===== src/rtl/program_fetch.sv =====
// Loadable program store with a registered fetch port that returns {opcode, operand} word pairs.
// A loader fills the store through a valid/ready stream; fetches are checked for alignment and load status.
//
// state | meaning
// EMPTY | after reset, no program image present
// LOAD  | accepting program words in address order
// READY | complete image present, fetches return data
module program_fetch #(
    parameter int WORD_W = 3,
    parameter int DEPTH  = 16,
    parameter int PTR_W  = $clog2(DEPTH)
) (
    input  logic              clk,
    input  logic              rst,
    input  logic              load_start,
    input  logic              load_valid,
    input  logic [WORD_W-1:0] load_data,
    output logic              load_ready,
    output logic              loaded,
    input  logic              halt,
    input  logic              fetch_req,
    input  logic [PTR_W-1:0]  instr_ptr,
    output logic [WORD_W-1:0] opcode,
    output logic [WORD_W-1:0] operand,
    output logic              fetch_valid,
    output logic [1:0]        fault
);

    typedef enum logic [1:0] {EMPTY, LOAD, READY} state_t;

    localparam logic [PTR_W-1:0] LAST_ADDR = PTR_W'(DEPTH - 1);

    state_t            state;
    logic [PTR_W-1:0]  wr_addr;
    logic [WORD_W-1:0] mem [DEPTH];

    logic              wr_en;
    logic              fetch_ok;
    logic [PTR_W-1:0]  op_addr;
    logic [PTR_W-1:0]  opnd_addr;

    // A restart takes priority over a coincident word, so the restart cycle writes nothing.
    assign wr_en     = load_ready && load_valid && !load_start;
    assign fetch_ok  = (state == READY) && !load_start;
    assign op_addr   = instr_ptr & ~PTR_W'(1);
    assign opnd_addr = instr_ptr | PTR_W'(1);

    // Program storage is deliberately left out of reset.
    always_ff @(posedge clk) begin
        if (wr_en) begin
            mem[wr_addr] <= load_data;
        end
    end

    always_ff @(posedge clk) begin
        if (rst) begin
            state       <= EMPTY;
            wr_addr     <= '0;
            load_ready  <= 1'b0;
            loaded      <= 1'b0;
            opcode      <= '0;
            operand     <= '0;
            fetch_valid <= 1'b0;
            fault       <= 2'b00;
        end else begin
            fetch_valid <= 1'b0;
            fault       <= 2'b00;
            if (fetch_req && !halt) begin
                if (!fetch_ok) begin
                    fault <= 2'b10;
                end else if (instr_ptr[0]) begin
                    fault <= 2'b01;
                end else begin
                    opcode      <= mem[op_addr];
                    operand     <= mem[opnd_addr];
                    fetch_valid <= 1'b1;
                end
            end

            case (state)
                EMPTY: begin
                    if (load_start) begin
                        state      <= LOAD;
                        wr_addr    <= '0;
                        load_ready <= 1'b1;
                    end
                end
                LOAD: begin
                    if (load_start) begin
                        wr_addr <= '0;
                    end else if (wr_en) begin
                        if (wr_addr == LAST_ADDR) begin
                            wr_addr    <= '0;
                            state      <= READY;
                            load_ready <= 1'b0;
                            loaded     <= 1'b1;
                        end else begin
                            wr_addr <= wr_addr + 1'b1;
                        end
                    end
                end
                READY: begin
                    if (load_start) begin
                        state      <= LOAD;
                        wr_addr    <= '0;
                        load_ready <= 1'b1;
                        loaded     <= 1'b0;
                    end
                end
                default: begin
                    state      <= EMPTY;
                    wr_addr    <= '0;
                    load_ready <= 1'b0;
                    loaded     <= 1'b0;
                end
            endcase
        end
    end

endmodule


===== config.mk =====
export PLATFORM = asap7
export DESIGN_NAME = program_fetch
export DESIGN_NICKNAME = d
export VERILOG_FILES = /design/src/rtl/program_fetch.sv
export SDC_FILE = /design/constraint.sdc
export NUM_CORES = 1
export LEC_CHECK = 0
export BUFFER_PORTS_ARGS = -buffer_cell BUFx2_ASAP7_75t_R
export CAP_MARGIN = 20
export CORE_MARGIN = 0.5
export CORE_UTILIZATION = 64
export CORNER = BC
export DETAILED_ROUTE_END_ITERATION = 6
export PLACE_DENSITY = 0.9
export SETUP_SLACK_MARGIN = 5.0
export SKIP_LAST_GASP = 1
export SYNTH_ARGS = -nofsm -noshare
export SYNTH_HDL_FRONTEND = slang
export SYNTH_SLANG_ARGS = --single-unit

===== constraint.sdc =====
# times in ps, capacitances in fF
create_clock -name clk -period 370 [get_ports clk]
set_clock_uncertainty 10 [all_clocks]
set_input_delay 74 -clock clk [delete_from_list [all_inputs] [get_ports clk]]
set_output_delay 74 -clock clk [all_outputs]
set_load 2 [all_outputs]

==> results by group, run 1 <==
Pwr
  – Standby leakage power: 30.96 nW
  – Power per standard cell area: 10480 nW/um^2
  – IR Drop Worst-Case VDD: 2.754 mV

Route
  – First-pass iteration count of the detailed router: 4
  – Highest Signal Layer: M5
  – Via density per instance: 7.047
  – Antenna viol nets, final: 0
  – Aggregate routed wire length: 757 um
  – Via count: 2995
  – DRC marker count from the first detailed-route iteration: 51
  – Drt drc: 0
  – Post-route M2 wirelength: 278 um
  – Routed wire length on M4: 72 um
  – Routed len/inst: 1.781 um
  – DR WL M3: 380 um

Hold path
  – Type of the tightest min-delay check: input port to register
  – Hold Path Depth: 2

Worst setup path
  – Data required time at the worst endpoint: 393 ps
  – Maximum fanout along the worst path: 42
  – Critical path class: input port to register
  – Launch point of the worst path: instr_ptr[2]
  – Reg2Reg Capture Point: mem[14][1]
  – Number of cells on the worst reg-to-reg path: 5
  – Nature of the critical path endpoint: register
  – Origin of the critical flop-to-flop path: state[0]
  – Kind of start point of the critical path: input port
  – Endpoint of the most critical setup path: operand[0]
  – Data arrival, critical path: 247 ps
  – R2R Setup Slk: 160 ps

Clock network
  – Clock transition time at the flip-flop clock pins of the worst setup and hold paths: 24 ps
  – Source-to-sink clock delay at the later pin of the worst-skew pair: 46 ps
  – Quantity of gates resized following cts: 0
  – CTS tree: done
  – H-tree depth: 3
  – Number of buffers on the longest clock path: 2
  – Hold buffers post-CTS: 0
  – Total setup buffers inserted after CTS: 0
  – Number of sinks handled by clock tree synthesis: 64
  – CTS Root Cell: BUFx2
  – CTS buffer count: 9

STA
  – Number of max-slew violations in the final report: 0
  – Number of failing setup endpoints in the final timing report: 0
  – Portion of the clock cycle consumed by the worst path in the final layout: 60.57%
  – Least setup slack across all paths after layout: 145.9 ps
  – Unrepaired setup endpoints after global routing: no
  – Maximum operating frequency: 4462 MHz
  – Total negative slack for setup checks: 0 ps
  – Min cycle time layout: 224.1 ps
  – Measured slew at the worst slew-check pin: 146.6 ps
  – Final hold violation count: 0
  – Relative slew slack: 54.20%

Floorplan
  – Site row count: 30
  – Die Span Y: 9.221 um
  – Core Area: 66.05 sq um
  – Number of placed I/O pins: 24
  – Horizontal die dimension: 9.221 um
  – Floorplan die area: 85.03 sq um
  – Initial core utilization: 65.50%

Placed design
  – Half-perimeter wire length after placement: 541.1 um
  – Final Wtd Congestion: 0.5641
  – Worst setup slack before clock tree synthesis: 109.2 ps
  – Number of buffers added on ports: 23

Synthesis
  – Fraction of synthesized cell area taken by the top area cell type: 43.14%
  – Flops & latches, synth: 64
  – YS warnings: 1
  – Synthesized-area fraction occupied by ao, oa, aoi and oai cells: 22.78%
  – Largest family of logic cells by synthesized area: simple AND/OR/NAND/NOR gates
  – Cell type contributing the most total cell area after synthesis: DFFHQNx1
  – Net count after synthesis: 352
  – Netlist cell types: 30
  – Share of the synthesized netlist area taken by xor and xnor gates: 0%
  – Sequential cell area fraction in the yosys report: 43.14%
  – Synth top area cells: DFFHQNx1 43%, NAND2x1 12%, AO21x1 6.3%, OA21x2 5.9%, OA211x2 4.3%
  – Synthesized instance count: 339
  – Synthesized area: 43.26 sq um
  – Post-synthesis share of cell area spent on full adders, half adders and majority gates: 0%
  – Area fraction in and, or, nand and nor cells after synthesis: 27.03%
  – Average footprint of a synthesized cell: 0.1276 sq um

Job
  – Maximum Capacitance Violations: 0

Cells and area
  – Nets@finish: 373
  – Ratio of cells with drive above 1 in the final layout: 29.86%
  – Final cell utilization of the core: 71.41%
  – Sequential Area: 18.66 sq um
  – Area used by multi-input combinational logic: 21.55 sq um
  – Filler cell count: 335
  – Number of antenna cells inserted: 0
  – Area added between synthesis and finish: 9.032%

Global route
  – Wire length of the first global-routing pass: 1244 um
  – Via count of the first global-routing pass: 2735
  – Total Routing Usage GR: 11.48%
  – Maximum number of pins on one net before global-route repair: 43
  – Final global-route overflow total: 0

Status
  – Run status: finished clean
==> worst max-delay path: stages <==
cell	delay [ps]
BUFx2	57
INVx2	35
NAND2x1	15
AO33x2	24
AOI211x1	10
OAI22x1	14
==> how the worst min path moves through the flow <==
stage,startpoint,endpoint,slack (ps)
finish,rst,state[0],27
CTS,rst,state[0],27
global route,instr_ptr[0],fault[0],25
detailed placement,operand[1],operand[1],27
global placement,operand[1],operand[1],27
floorplan,opcode[1],opcode[1],24
==> power breakdown <==
group          switching [W]  leakage [nW]  internal (W)   total, W
Combinational      0.0000226          20.6     0.0000173  0.0000399
Sequential        0.00000381          9.23      0.000267   0.000270
Clock              0.0000945          1.16     0.0000896   0.000184
Total               0.000121          31.0      0.000373   0.000494
==> cell usage in the layout, fill, tap and decap left out, types with 2 or more instances in the layout <==
| cell | netlist | routed |
|---|---|---|
| DFFHQNx1 | 64 | 64 |
| NAND2x1 | 58 | 58 |
| INVx1 | 40 | 40 |
| BUFx2 | 7 | 34 |
| AO21x1 | 31 | 31 |
| OA21x2 | 25 | 25 |
| NOR2x1 | 21 | 21 |
| AND3x1 | 18 | 18 |
| OA211x2 | 16 | 16 |
| AND2x2 | 12 | 12 |
| AND2x4 | 5 | 5 |
| OR3x1 | 4 | 4 |
| OR4x1 | 4 | 4 |
| INVx3 | 2 | 3 |
| AO22x2 | 3 | 3 |
| AND4x1 | 3 | 3 |
| AOI211x1 | 3 | 3 |
| OAI22x1 | 3 | 3 |
| AO33x2 | 3 | 3 |
| AOI21x1 | 2 | 2 |
| AO32x1 | 2 | 2 |
| BUFx12 | 0 | 2 |
| BUFx4f | 0 | 2 |
==> sequential cells by signal, summed over array words and instances (netlist names) <==
signal       cells
loaded           1
mem             48
wr_addr          4
opcode           3
fetch_valid      1
fault            2
operand          3
state            2
==> synthesized netlist by cell type, drive strengths merged <==
library cell	instances
OA21	25
AOI22	1
AO21	31
AOI21	2
AOI211	3
DFFHQN	64
AO32	2
OR4	4
OAI22	3
AO22	4
NAND2	59
AND4	4
AND3	18
AO33	3
AO221	1
OR3	5
INV	43
NOR2	21
BUF	13
AND2	17
OA211	16
==> cell families (layout without fill, tap and decap cells) <==
group	Yosys count	after routing
DFF	64	64
and+or+nand+nor	128	128
AOI/OAI and AO/OA	91	91
buffers and inverters	56	82
==> cell type report <==
class / instances / share of cell area [%]
Sequential cell: 64 / 39.57
Multi-Input combinational cell: 219 / 45.69
Inverter: 43 / 4.142
Tap cell: 60 / 3.709
Clock inverter: 1 / 0.1546
Clock buffer: 15 / 3.184
Timing Repair Buffer: 23 / 3.555
==> stage by stage <==
| step | std cells | power, W | hold slack [ps] | cell area (sq um) |
|---|---|---|---|---|
| detailed placement | 409 | 0.0003210 | 27.29 | 45.59 |
| global placement | 409 | 0.0003205 | 26.82 | 45.59 |
| floorplan | 339 | 0.0003133 | 24.44 | 43.26 |
| global route | 425 | 0.0005040 | 25.26 | 47.17 |
| CTS | 425 | 0.0004933 | 26.98 | 47.17 |
| finish | 425 | 0.0004944 | 27.10 | 47.17 |
==> layer usage <==
layer	vias to the layer above	track usage, %
M5	0	4.521
M6	0	0
M3	209	22.98
M4	35	2.289
M7	-	0
M2	1573	26.10
M1	1178	-
No activity file was read; power rests on OpenSTA's default activity.
==> run 2, diff against run 1 <==
--- a/config.mk
+++ b/config.mk
@@ -8,10 +8,10 @@
 export BUFFER_PORTS_ARGS = -buffer_cell BUFx2_ASAP7_75t_R
 export CAP_MARGIN = 20
 export CORE_MARGIN = 0.5
-export CORE_UTILIZATION = 64
+export CORE_UTILIZATION = 54
 export CORNER = BC
 export DETAILED_ROUTE_END_ITERATION = 6
-export PLACE_DENSITY = 0.9
+export PLACE_DENSITY = 0.81
 export SETUP_SLACK_MARGIN = 5.0
 export SKIP_LAST_GASP = 1
 export SYNTH_ARGS = -nofsm -noshare
==> constraint.sdc (replaced) <==
# times in ps, capacitances in fF
create_clock -name clk -period 190 [get_ports clk]
set_clock_uncertainty 10 [all_clocks]
set_input_delay 38 -clock clk [delete_from_list [all_inputs] [get_ports clk]]
set_output_delay 38 -clock clk [all_outputs]
set_load 2 [all_outputs]
==> run 2 against run 1 <==
Sequential share of layout area decreased by 1.5 points. Cell area increased by 3.9%. Critical path depth unchanged. Register-to-register slack got worse by 150 ps. Critical endpoint is now mem[10][1]. Routed wire length increased by 1.3%. Highest routed layer unchanged. Hold slack got worse by 24 ps. Largest power group unchanged. First-iteration DRC count increased by 110%. Worst setup slack got worse by 140 ps. Die area increased by 16%. Clock power increased by 120%. Global-route usage decreased by 1.5 points.
==> results by group, run 2 (synthesized netlist as in run 1, its figures left out) <==
Status
  – Run status: finished clean

Placed design
  – Placement Cell Area: 46.90 sq um
  – Number of buffers added on ports: 23
  – Half-perimeter wire length after placement: 552.6 um
  – Final Wtd Congestion: 0.5516

Pwr
  – Standby leakage power: 32.82 nW
  – Total power: 0.001024 W
  – Power per standard cell area: 20890 nW/um^2
  – IR Drop Worst-Case VDD: 6.228 mV

Global route
  – Maximum number of pins on one net before global-route repair: 19
  – Wire length of the first global-routing pass: 1213 um
  – Global routing M4 resource utilization: 2.567%
  – M2 Resource Use GR: 23.54%
  – M3 usage in global routing: 19.14%
  – Total Routing Usage GR: 9.978%
  – Via count of the first global-routing pass: 2584
  – Final global-route overflow total: 0
  – Most crowded layer after global routing: M2

Hold path
  – Type of the tightest min-delay check: input port to register

Cells and area
  – Filler cell count: 395
  – Area of all placed cells without fillers: 49.02 sq um
  – Top library cells by usage in the layout, fill and taps aside: 63 x DFFHQNx1, 58 x NAND2x1, 40 x INVx1, 35 x BUFx2, 31 x AO21x1
  – Largest registers in the final layout: mem (48), wr_addr (4)
  – Number of flip-flops in the largest register: 48
  – Area added between synthesis and finish: 13.31%
  – Register bank with the most flops: mem
  – Ratio of cells with drive above 1 in the final layout: 32.98%
  – Nets@finish: 387
  – Leading cell type in the layout, fill and taps excluded: DFFHQNx1
  – Final cell utilization of the core: 61.74%
  – Number of antenna cells inserted: 0

STA
  – Number of failing setup endpoints in the final timing report: 0
  – Total negative slack for setup checks: 0 ps
  – Portion of the clock cycle consumed by the worst path in the final layout: 95.06%
  – Relative slew slack: 84.11%
  – Measured slew at the worst slew-check pin: 50.86 ps
  – Final hold violation count: 0
  – Unrepaired setup endpoints after global routing: no
  – Number of max-slew violations in the final report: 0
  – Min cycle time layout: 180.6 ps
  – Maximum operating frequency: 5537 MHz

Worst setup path
  – Highest-delay cell along the critical path: DFFHQNx1
  – Maximum fanout along the worst path: 8
  – Data required time at the worst endpoint: 218 ps
  – Nature of the critical path endpoint: register
  – Critical path class: register to register
  – Cell-by-cell trace of the critical path: NOR2x1, AND4x1, BUFx6f, NAND2x1, NAND2x1, OA21x2
  – Most common cell type on the critical path: NAND2x1
  – Kind of start point of the critical path: register
  – Biggest cell delay along the critical path: 50 ps
  – Data arrival, critical path: 209 ps

Route
  – First-pass iteration count of the detailed router: 4
  – Via count: 2969
  – Routed len/inst: 1.724 um
  – Drt drc: 0
  – Aggregate routed wire length: 767 um
  – Antenna viol nets, final: 0
  – DRC marker count from the first detailed-route iteration: 106
  – Via density per instance: 6.672

Clock network
  – Number of buffers on the longest clock path: 2
  – CTS Root Cell: BUFx2
  – Source-to-sink clock delay at the later pin of the worst-skew pair: 47 ps
  – CTS tree: done
  – Clock transition time at the flip-flop clock pins of the worst setup and hold paths: 24 ps
  – H-tree depth: 3
  – CTS buffer count: 9
  – Number of sinks handled by clock tree synthesis: 64

Floorplan
  – Horizontal die dimension: 9.950 um
  – Site row count: 33
  – Die Span Y: 9.950 um
  – Floorplan die area: 99.00 sq um
  – Number of placed I/O pins: 24
  – Initial core utilization: 54.49%
  – Core Area: 79.39 sq um

Job
  – Maximum Capacitance Violations: 0
## run 2: cell types whose count changed in the layout (fill, tap and decap cells not counted), moves of 2 or more
cell	change
BUFx4f	-2
BUFx6f	+3
BUFx3	+9
INVx3	+2
## run 2: worst paths after layout
path / from / endpoint / slack, ps / cells after the start
setup / recovery: state[0] / mem[10][1] / 9 / 6
hold / removal: rst / state[0] / 3 / 3
setup reg to reg: state[0] / mem[10][1] / 9 / 6
hold reg to reg: operand[0] / operand[0] / 26 / 1
## run 2: timing repair
item | in CTS | in global routing
hold endpoints to repair | 3 | 0
gates resized for setup | 0 | 2
setup endpoints to repair | 0 | 5
setup buffers | 0 | 1
hold buffers | 2 | 0
## run 2: area by class of cell
| cell class | count | area [sq um] | area share, % |
|---|---|---|---|
| multi-input combinational | 219 | 21.56 | 43.99 |
| inverter | 43 | 1.954 | 3.986 |
| clock buffer | 13 | 1.633 | 3.331 |
| timing repair buffer | 37 | 3.047 | 6.217 |
| tap | 66 | 1.925 | 3.926 |
| clock inverter | 3 | 0.2187 | 0.4462 |
| sequential | 64 | 18.68 | 38.10 |
## run 2: metrics by stage
step / std cells / worst slack, ps / hold WS, ps
after global routing: 445 / 5.344 / 0.4032
after CTS: 444 / 7.148 / 1.345
after floorplan: 339 / 8.392 / 24.32
after detailed placement: 426 / 5.409 / 25.80
after global placement: 426 / 7.355 / 25.37
final: 445 / 9.394 / 2.778
## run 2: metal layers
metal | routed length (um) | part of all wire, %
M7 | 0 | 0
M4 | 54 | 7.0
M6 | 0 | 0
M5 | 23 | 3.0
M3 | 375 | 49
M2 | 312 | 41
## run 2: report_power, final
part           leakage (nW)  internal (W)  switching (W)
combinational          22.0     0.0000387      0.0000458
clock                  1.49      0.000218       0.000195
sequential             9.28      0.000519     0.00000689
total                  32.8      0.000776       0.000248
## run 2: worst max-delay path, delay by kind of cell, from the launching register on
| kind | cells | cell delay (ps) |
|---|---|---|
| buffers and inverters | 1 | 19 |
| AOI/OAI and AO/OA | 1 | 16 |
| DFF | 1 | 50 |
| and+or+nand+nor | 4 | 76 |
==> run 3, diff against run 2 <==
--- a/config.mk
+++ b/config.mk
@@ -7,7 +7,6 @@
 export LEC_CHECK = 0
 export BUFFER_PORTS_ARGS = -buffer_cell BUFx2_ASAP7_75t_R
 export CAP_MARGIN = 20
-export CORE_MARGIN = 0.5
 export CORE_UTILIZATION = 54
 export CORNER = BC
 export DETAILED_ROUTE_END_ITERATION = 6
==> run 3 against run 2 <==
Sequential share of layout area fell by 0.65 points. Sequential cell count did not move. Cell area rose by 1.7%. Combinational power rose by 3.4%. Utilization rose by 3.0 points. Non-clock buffer count rose by 3. Cell count rose by 0.22%. Total power rose by 11%. Hold slack got worse by 0.11 ps. Via count rose by 3.1%. Maximum frequency rose by 1.6%. Register-to-register slack improved by 3 ps.
==> results by group, run 3 (synthesized netlist as in run 1, its figures left out) <==
Clock network
  – CTS buffer count: 9
  – CTS Root Cell: BUFx2
  – Source-to-sink clock delay at the later pin of the worst-skew pair: 47 ps
  – CTS tree: done
  – Number of sinks handled by clock tree synthesis: 64
  – Number of buffers on the longest clock path: 2
  – Quantity of gates resized following cts: 0
  – H-tree depth: 3
  – Clock transition time at the flip-flop clock pins of the worst setup and hold paths: 27 ps

Cells and area
  – Non-filler instance count after layout: 446
  – Filler cell count: 401
  – Ratio of cells with drive above 1 in the final layout: 32.98%
  – Final cell utilization of the core: 64.73%
  – Number of flip-flops in the largest register: 48
  – Register bank with the most flops: mem
  – Area of all placed cells without fillers: 49.83 sq um
  – Nets@finish: 390
  – Number of antenna cells inserted: 0
  – Leading cell type in the layout, fill and taps excluded: DFFHQNx1
  – Top library cells by usage in the layout, fill and taps aside: 64 x DFFHQNx1, 58 x NAND2x1, 40 x INVx1, 35 x BUFx2, 31 x AO21x1
  – Largest registers in the final layout: mem (48), wr_addr (4)
  – Area added between synthesis and finish: 15.20%

Route
  – Routed len/inst: 1.796 um
  – DR WL M3: 398 um
  – DRC marker count from the first detailed-route iteration: 101
  – Drt drc: 0
  – Highest Signal Layer: M5
  – First-pass iteration count of the detailed router: 4
  – Via count: 3062
  – Routed wire length on M4: 55 um
  – Antenna viol nets, final: 0
  – Aggregate routed wire length: 801 um
  – Post-route M2 wirelength: 317 um
  – Via density per instance: 6.865

STA
  – Number of failing setup endpoints in the final timing report: 0
  – Min cycle time layout: 177.7 ps
  – Relative slew slack: 83.62%
  – Maximum operating frequency: 5626 MHz
  – Portion of the clock cycle consumed by the worst path in the final layout: 93.55%
  – Number of max-slew violations in the final report: 0
  – Final hold violation count: 0
  – Measured slew at the worst slew-check pin: 52.42 ps
  – Unrepaired setup endpoints after global routing: no
  – Total negative slack for setup checks: 0 ps

Worst setup path
  – Maximum fanout along the worst path: 4
  – Critical path class: register to output pin
  – Nature of the critical path endpoint: output pin
  – CP top delay family: flip-flops
  – Data arrival, critical path: 130 ps
  – Highest-delay cell along the critical path: DFFHQNx1
  – Kind of start point of the critical path: register
  – Cell-by-cell trace of the critical path: BUFx3, INVx3, BUFx2
  – Data required time at the worst endpoint: 142 ps
  – Number of buffer and inverter instances along the worst setup path: 3
  – Biggest cell delay along the critical path: 43 ps

Placed design
  – Final Wtd Congestion: 0.5657
  – Placement Cell Area: 46.99 sq um
  – Number of buffers added on ports: 23
  – Half-perimeter wire length after placement: 576.6 um
  – Post-Place Cells: 425

Global route
  – Final global-route overflow total: 0
  – Wire length of the first global-routing pass: 1296 um
  – Via count of the first global-routing pass: 2825
  – Total Routing Usage GR: 8.350%
  – Maximum number of pins on one net before global-route repair: 19

Floorplan
  – Site row count: 32
  – Floorplan die area: 119.9 sq um
  – Number of placed I/O pins: 24
  – Initial core utilization: 56.19%
  – Die Span Y: 10.95 um
  – Horizontal die dimension: 10.95 um
  – Core Area: 76.98 sq um

Pwr
  – Total power: 0.001140 W
  – Standby leakage power: 33.80 nW
  – Power per standard cell area: 22870 nW/um^2
  – IR Drop Worst-Case VDD: 9.033 mV

Hold path
  – Type of the tightest min-delay check: input port to register

Job
  – Maximum Capacitance Violations: 0

Status
  – Run status: finished clean
[run 3: cell types whose count changed in the layout (fill, tap and decap cells not counted), sizes merged]
cell  before  now
BUF       50   53
[run 3: power breakdown]
| part | leakage, nW | total (W) | internal [W] | switching, W |
|---|---|---|---|---|
| Clock | 2.17 | 0.000527 | 0.000318 | 0.000209 |
| Combinational | 22.4 | 0.0000874 | 0.0000403 | 0.0000470 |
| Sequential | 9.23 | 0.000525 | 0.000519 | 0.00000609 |
[run 3: layer usage]
layer	global-route usage [%]	vias to the layer above
M1	-	1212
M2	18.99	1649
M3	16.79	171
M4	1.363	30
M5	3.485	0
M6	0	0
M7	0	-
[run 3: layout make-up]
type / instances / area, sq um / area share, %
sequential: 64 / 18.66 / 37.45
multi-input combinational: 219 / 21.55 / 43.24
clock buffer: 13 / 2.202 / 4.418
tap: 64 / 1.866 / 3.745
timing repair buffer: 40 / 3.353 / 6.729
clock inverter: 3 / 0.2479 / 0.4974
inverter: 43 / 1.954 / 3.920
[run 3: worst min-delay path: stages]
cell	delay, ps
BUFx2	10
BUFx2	15
NOR2x1	9
[run 3: through the flow]
step | worst slack (ps) | hold WS (ps)
2_1_floorplan | 8.392 | 24.32
3_3_place_gp | 7.827 | 25.88
3_5_place_dp | 7.045 | 26.02
4_1_cts | 8.743 | 1.442
5_1_grt | 6.935 | 0.4960
6_report | 12.26 | 2.671
[run 3: worst paths after layout]
check / depth (start not counted) / start / slack (ps) / endpoint
max reg2reg: 6 / wr_addr[1] / 13 / mem[6][0]
min: 3 / rst / 3 / state[0]
max: 3 / state[0] / 12 / load_ready
min reg2reg: 1 / opcode[1] / 27 / opcode[1]
[run 3: timing repair]
action / 4_1_cts / 5_1_grt
endpoints found under the hold margin: 3 / 1
setup buffers: 0 / 2
hold buffers: 2 / 1
setup endpoints to repair: 0 / 3
